**config.mk**
```make
export PLATFORM = asap7
export DESIGN_NAME = crossover_engine
export DESIGN_NICKNAME = d
export VERILOG_FILES = /design/src/rtl/crossover_engine.sv
export SDC_FILE = /design/constraint.sdc
export NUM_CORES = 1
export LEC_CHECK = 0
export ABC_AREA = 1
export BUFFER_PORTS_ARGS = -buffer_cell BUFx2_ASAP7_75t_R
export CAP_MARGIN = 5
export CORE_MARGIN = 1
export CORE_UTILIZATION = 50
export CORNER = TC
export CTS_CLUSTER_DIAMETER = 40
export DETAILED_ROUTE_END_ITERATION = 7
export PLACE_DENSITY = 0.72
export SLEW_MARGIN = 40
export SYNTH_ARGS = -nofsm -noshare
export SYNTH_HDL_FRONTEND = slang
export SYNTH_SLANG_ARGS = --single-unit
```
**constraint.sdc**
```tcl
# times in ps, capacitances in fF
create_clock -name clk -period 744 [get_ports clk]
set_clock_uncertainty 10 [all_clocks]
set_input_delay 37.2 -clock clk [delete_from_list [all_inputs] [get_ports clk]]
set_output_delay 37.2 -clock clk [all_outputs]
set_load 5 [all_outputs]
```
**src/rtl/crossover_engine.sv**
```systemverilog
`default_nettype none
// ============================================================================
// Module   : crossover_engine
// Purpose  : Builds one child gene from two parents with single-point,
//            two-point or uniform crossover, gated by an LFSR probability draw.
// Revision : 1.0
// ============================================================================
module crossover_engine #(
  parameter int          GENE_W  = 32,
  parameter logic [15:0] SEED    = 16'hACE1,
  parameter int          COUNT_W = 16
) (
  input  logic               clk,
  input  logic               rst,
  input  logic [GENE_W-1:0]  parent_a,
  input  logic [GENE_W-1:0]  parent_b,
  input  logic               parent_valid,
  output logic               parent_ready,
  input  logic [1:0]         crossover_mode,
  input  logic [7:0]         crossover_prob,
  output logic [GENE_W-1:0]  crossover_gene,
  output logic               gene_valid,
  input  logic               gene_ready,
  output logic               crossover_flag,
  output logic [COUNT_W-1:0] child_count
);

  typedef enum logic [1:0] {
    ST_IDLE = 2'd0,
    ST_DRAW = 2'd1,
    ST_OUT  = 2'd2
  } state_t;

  state_t               r_state;
  logic [15:0]          r_lfsr;
  logic [15:0]          r_ra;
  logic [GENE_W-1:0]    r_par_a;
  logic [GENE_W-1:0]    r_par_b;
  logic [1:0]           r_mode;
  logic [7:0]           r_prob;
  logic [GENE_W-1:0]    r_gene;
  logic                 r_flag;
  logic                 r_gene_valid;
  logic                 r_parent_ready;
  logic [COUNT_W-1:0]   r_count;

  logic                 w_fb;
  logic                 w_do_x;
  logic [4:0]           w_p1;
  logic [4:0]           w_p2;
  logic [4:0]           w_lo;
  logic [4:0]           w_hi;
  logic [31:0]          w_uni;
  logic [GENE_W-1:0]    w_mask;
  logic [GENE_W-1:0]    w_child;

  assign w_fb = r_lfsr[15] ^ r_lfsr[13] ^ r_lfsr[12] ^ r_lfsr[10];

  // R_b is the live LFSR value during DRAW; R_a was captured at acceptance.
  assign w_do_x = (r_ra[7:0] < r_prob) && (r_mode != 2'd3);
  assign w_p1   = r_lfsr[4:0];
  assign w_p2   = r_lfsr[12:8];
  assign w_lo   = (w_p1 < w_p2) ? w_p1 : w_p2;
  assign w_hi   = (w_p1 < w_p2) ? w_p2 : w_p1;
  assign w_uni  = {r_ra, r_lfsr};

  // Mask bit 1 selects the bit from parent B.
  always_comb begin
    w_mask = '0;
    for (int i = 0; i < GENE_W; i++) begin
      case (r_mode)
        2'd0:    w_mask[i] = (5'(i) >= w_p1);
        2'd1:    w_mask[i] = (5'(i) >= w_lo) && (5'(i) < w_hi);
        2'd2:    w_mask[i] = w_uni[i];
        default: w_mask[i] = 1'b0;
      endcase
    end
    if (!w_do_x) begin
      w_mask = '0;
    end
  end

  assign w_child = (r_par_a & ~w_mask) | (r_par_b & w_mask);

  always_ff @(posedge clk or posedge rst) begin
    if (rst) begin
      r_state        <= ST_IDLE;
      r_lfsr         <= SEED;
      r_ra           <= '0;
      r_par_a        <= '0;
      r_par_b        <= '0;
      r_mode         <= '0;
      r_prob         <= '0;
      r_gene         <= '0;
      r_flag         <= 1'b0;
      r_gene_valid   <= 1'b0;
      r_parent_ready <= 1'b0;
      r_count        <= '0;
    end else begin
      r_lfsr <= {r_lfsr[14:0], w_fb};
      case (r_state)
        ST_IDLE: begin
          if (parent_valid && r_parent_ready) begin
            r_par_a        <= parent_a;
            r_par_b        <= parent_b;
            r_mode         <= crossover_mode;
            r_prob         <= crossover_prob;
            r_ra           <= r_lfsr;
            r_parent_ready <= 1'b0;
            r_state        <= ST_DRAW;
          end else begin
            r_parent_ready <= 1'b1;
          end
        end
        ST_DRAW: begin
          r_gene       <= w_child;
          r_flag       <= w_do_x;
          r_gene_valid <= 1'b1;
          r_state      <= ST_OUT;
        end
        ST_OUT: begin
          // Ready goes high together with the handshake so a new pair can be
          // taken on the very next edge, giving a 3-cycle child period.
          if (gene_ready) begin
            r_gene_valid   <= 1'b0;
            r_count        <= r_count + 1'b1;
            r_parent_ready <= 1'b1;
            r_state        <= ST_IDLE;
          end
        end
        default: begin
          r_state <= ST_IDLE;
        end
      endcase
    end
  end

  assign parent_ready   = r_parent_ready;
  assign crossover_gene = r_gene;
  assign crossover_flag = r_flag;
  assign gene_valid     = r_gene_valid;
  assign child_count    = r_count;

endmodule
`default_nettype wire

```
==> results.tsv <==
metric	value	unit
status	completed	
ANT nets after route	0	
CTS tree	built	
setup ws final	182	ps
Gate Count Post-Synth	1022	
Rel. slew slack	49.4	%
M4 WL	364	um
commonest non-fill, non-tap cell in the layout	BUFx2	
Max-Cap Viols	0	
hpwl dp	2310	um
Worst-path clk slew	18	ps
Worst R2R Path Depth	12	
htree depth	4	
Reg power frac	30.0	%
period utilization	75.5	%
Hold Buf Count CTS	228	
Pwr Density	7710	nW/um2
predominant post-synthesis flop cell	DFFASRHQNx1	
CTS Buffer Depth	2	
I/O pin count	129	
Synth-to-Final Area Change	28.3	%
Final Core Density	64.7	%
TNS Setup	0	ps
number of I/O port buffers	128	
Slew Limit Fails	0	
CTS resizes	0	
share of flip-flops with an asynchronous set or reset	100	%
Via density	6.63	
Setup crit end kind	register	
Final Setup Violations	0	
fillers	1381	
slowest stage cell, crit path	DFFASRHQNx1	
drt total wl	3320	um
Root Buffer	BUFx4	
post-route minimum period	562	ps
Seq cells post-synth	159	
largest net degree at the start of global routing	87	
Peak VDD IR	0.00341	V
Synth Area per Inst	0.139	um2
chip height	18.8	um
Least-Margin Pin Slew	162	ps
combinational share of power	54.3	%
Crit Path Max Fanout	15	
M3 GRT Util	23.1	%
Pleak	134	nW
RSZ-0062 raised after global routing	false	
global route overflow	0	
Arrival @ worst endpoint	616	ps
Sinks on Clock Net	159	
wire per inst	2.00	um
Hold Crit Start	gene_ready	
TritonCTS buffer count	17	
Max stage delay on crit path	111	ps
via count	11000	
die area	355	um2
DR WL M3	1680	um
# DRC	0	
Pre-antenna DRT Iters	4	
grt M4 use	3.13	%
Initial Util	50.4	%
critical path type	register to register	
Netlist Area Pre-Place	142	um2
Hold Vio Cnt, Final	0	
Hold WC Path Type	primary input to register	
P_int	0.000814	W
Placed Instances	1394	
Max Freq	1.78	GHz
Net Sw Frac	41.9	%
M2 WL	1210	um
most frequent cells in the layout	359 x BUFx2, 159 x DFFASRHQNx1, 159 x TIEHIx1, 144 x AO21x1, 143 x NOR2x1	
CP Launch Type	register	
sequential share of the synthesized area	42.5	%
num rows	62	
hold worst-path end	r_state[1]$_DFFE_PP0P_	
post-CTS setup buffers	0	
drt initial violations	275	
yosys warns	1	
Die X	18.8	um
first-pass GRT wire length	5240	um
total track usage	11.4	%
nets	1600	
hold_ws	6.30	ps
reg2reg setup slack	182	ps
Crit Reg-Reg Endpoint	crossover_gene[14]$_DFFE_PP0P_	
vias in the first global route	10200	
switching power	0.000587	W
share of cells above drive strength 1	35.5	%
Layout Cells excl Fill	1659	
Hold Crit Depth	5	
worst endpoint required time	798	ps
R2R Path Start	r_lfsr[3]$_DFF_PP0_	
Worst-Skew Late Latency	87	ps
Diodes inserted	0	
number of distinct library cells after synthesis	42	
M2 usage	27.3	%
Core Area	281	um2
GRT Max-Usage Layer	M2	
dpl ws	190	ps
Clock power frac	15.7	%
crit path cell chain	INVx3 > AOI22x1 > NAND3x2 > NAND3x1 > NAND2x1 > NOR2x2 > AOI21x1 > NOR2x1 > NAND2x1 > AOI21x1 > AND2x2 > OAI21x1	
routability cong.	0.597	
## per-stage QoR
stage	total power [W]	cell area, um2
after floorplan	0.000975	149
after global placement	0.00107	157
after detailed placement	0.00109	159
after CTS	0.00139	181
after global routing	0.00145	182
final	0.00140	182
## worst max-delay path by stage
stage / from / end / slack [ps] / cells after the start
6_report: r_lfsr[3]$_DFF_PP0_ / crossover_gene[14]$_DFFE_PP0P_ / 182 / 12
3_3_place_gp: r_lfsr[3]$_DFF_PP0_ / crossover_gene[13]$_DFFE_PP0P_ / 194 / 12
5_1_grt: r_lfsr[3]$_DFF_PP0_ / crossover_gene[13]$_DFFE_PP0P_ / 162 / 12
3_5_place_dp: r_lfsr[3]$_DFF_PP0_ / crossover_gene[14]$_DFFE_PP0P_ / 190 / 12
2_1_floorplan: rst / r_lfsr[0]$_DFF_PP1_ / 80 / 1
4_1_cts: r_lfsr[3]$_DFF_PP0_ / crossover_gene[14]$_DFFE_PP0P_ / 189 / 12
## logic make-up after synthesis
group           Yosys count  share of synthesized area [%]
other cells               1                         0.0309
simple gates            316                           22.3
compound gates          337                           24.9
xor+xnor                 16                           1.81
buf+inv                 192                           8.38
flops                   159                           42.5
fa+ha+maj                 1                         0.0926
## worst max-delay path, delay by kind of cell (launching register included)
kind	cells	cell delay, ps
AND/OR/NAND/NOR	7	275
buffers and inverters	1	53
AO/OA/AOI/OAI	4	81
flip-flops	1	111
## registers in the layout (all words and copies together), names as in the netlist
signal,cells
r_par_b,32
r_mode,2
gene_valid,1
child_count,16
r_ra,16
crossover_flag,1
parent_ready,1
crossover_gene,32
r_lfsr,16
r_state,2
r_par_a,32
r_prob,8
## cell usage after synthesis (all sizes together) (2+ instances only)
cell type	n	area, um2
XOR2	16	2.57
OR3	5	0.437
NOR2	147	13.1
NAND2	77	7.55
AO22	2	0.262
AO32	5	0.583
OA22	5	0.729
OAI21	95	11.1
AND3	9	0.787
DFFASRHQN	159	60.3
BUF	50	5.13
AO21	144	12.6
OAI22	5	0.729
OR4	3	0.306
NAND3	23	4.48
NOR3	4	0.642
AND4	2	0.204
OA21	26	2.65
AOI21	42	4.90
AOI22	4	0.583
INV	142	6.75
AND2	44	3.85
OA211	7	0.816
AND5	2	0.233
## power by group through the flow
stage / sequential [W] / clock [W] / combinational, W
global route: 0.000426 / 0.000228 / 0.000793
global placement: 0.000424 / 0 / 0.000646
CTS: 0.000420 / 0.000222 / 0.000753
finish: 0.000421 / 0.000220 / 0.000761
detailed placement: 0.000425 / 0 / 0.000663
floorplan: 0.000416 / 0 / 0.000559
## final cells by class
cell class | instances | area, um2 | share of cell area (%)
clock buffers | 19 | 3.62 | 1.99
inverters | 142 | 6.81 | 3.75
flip-flops and latches | 159 | 60.3 | 33.2
tie cells | 159 | 6.95 | 3.83
repair buffers | 373 | 29.3 | 16.1
well taps | 124 | 3.62 | 1.99
multi-input cells | 670 | 69.5 | 38.2
clock inverters | 13 | 1.72 | 0.946
## layer usage
layer / up-vias / part of all wire [%]
M1: 4150 / -
M2: 6038 / 36
M3: 730 / 51
M4: 83 / 11
M5: 0 / 2.1
M6: 0 / 0
M7: - / 0
No activity file was read; power rests on OpenSTA's default activity.
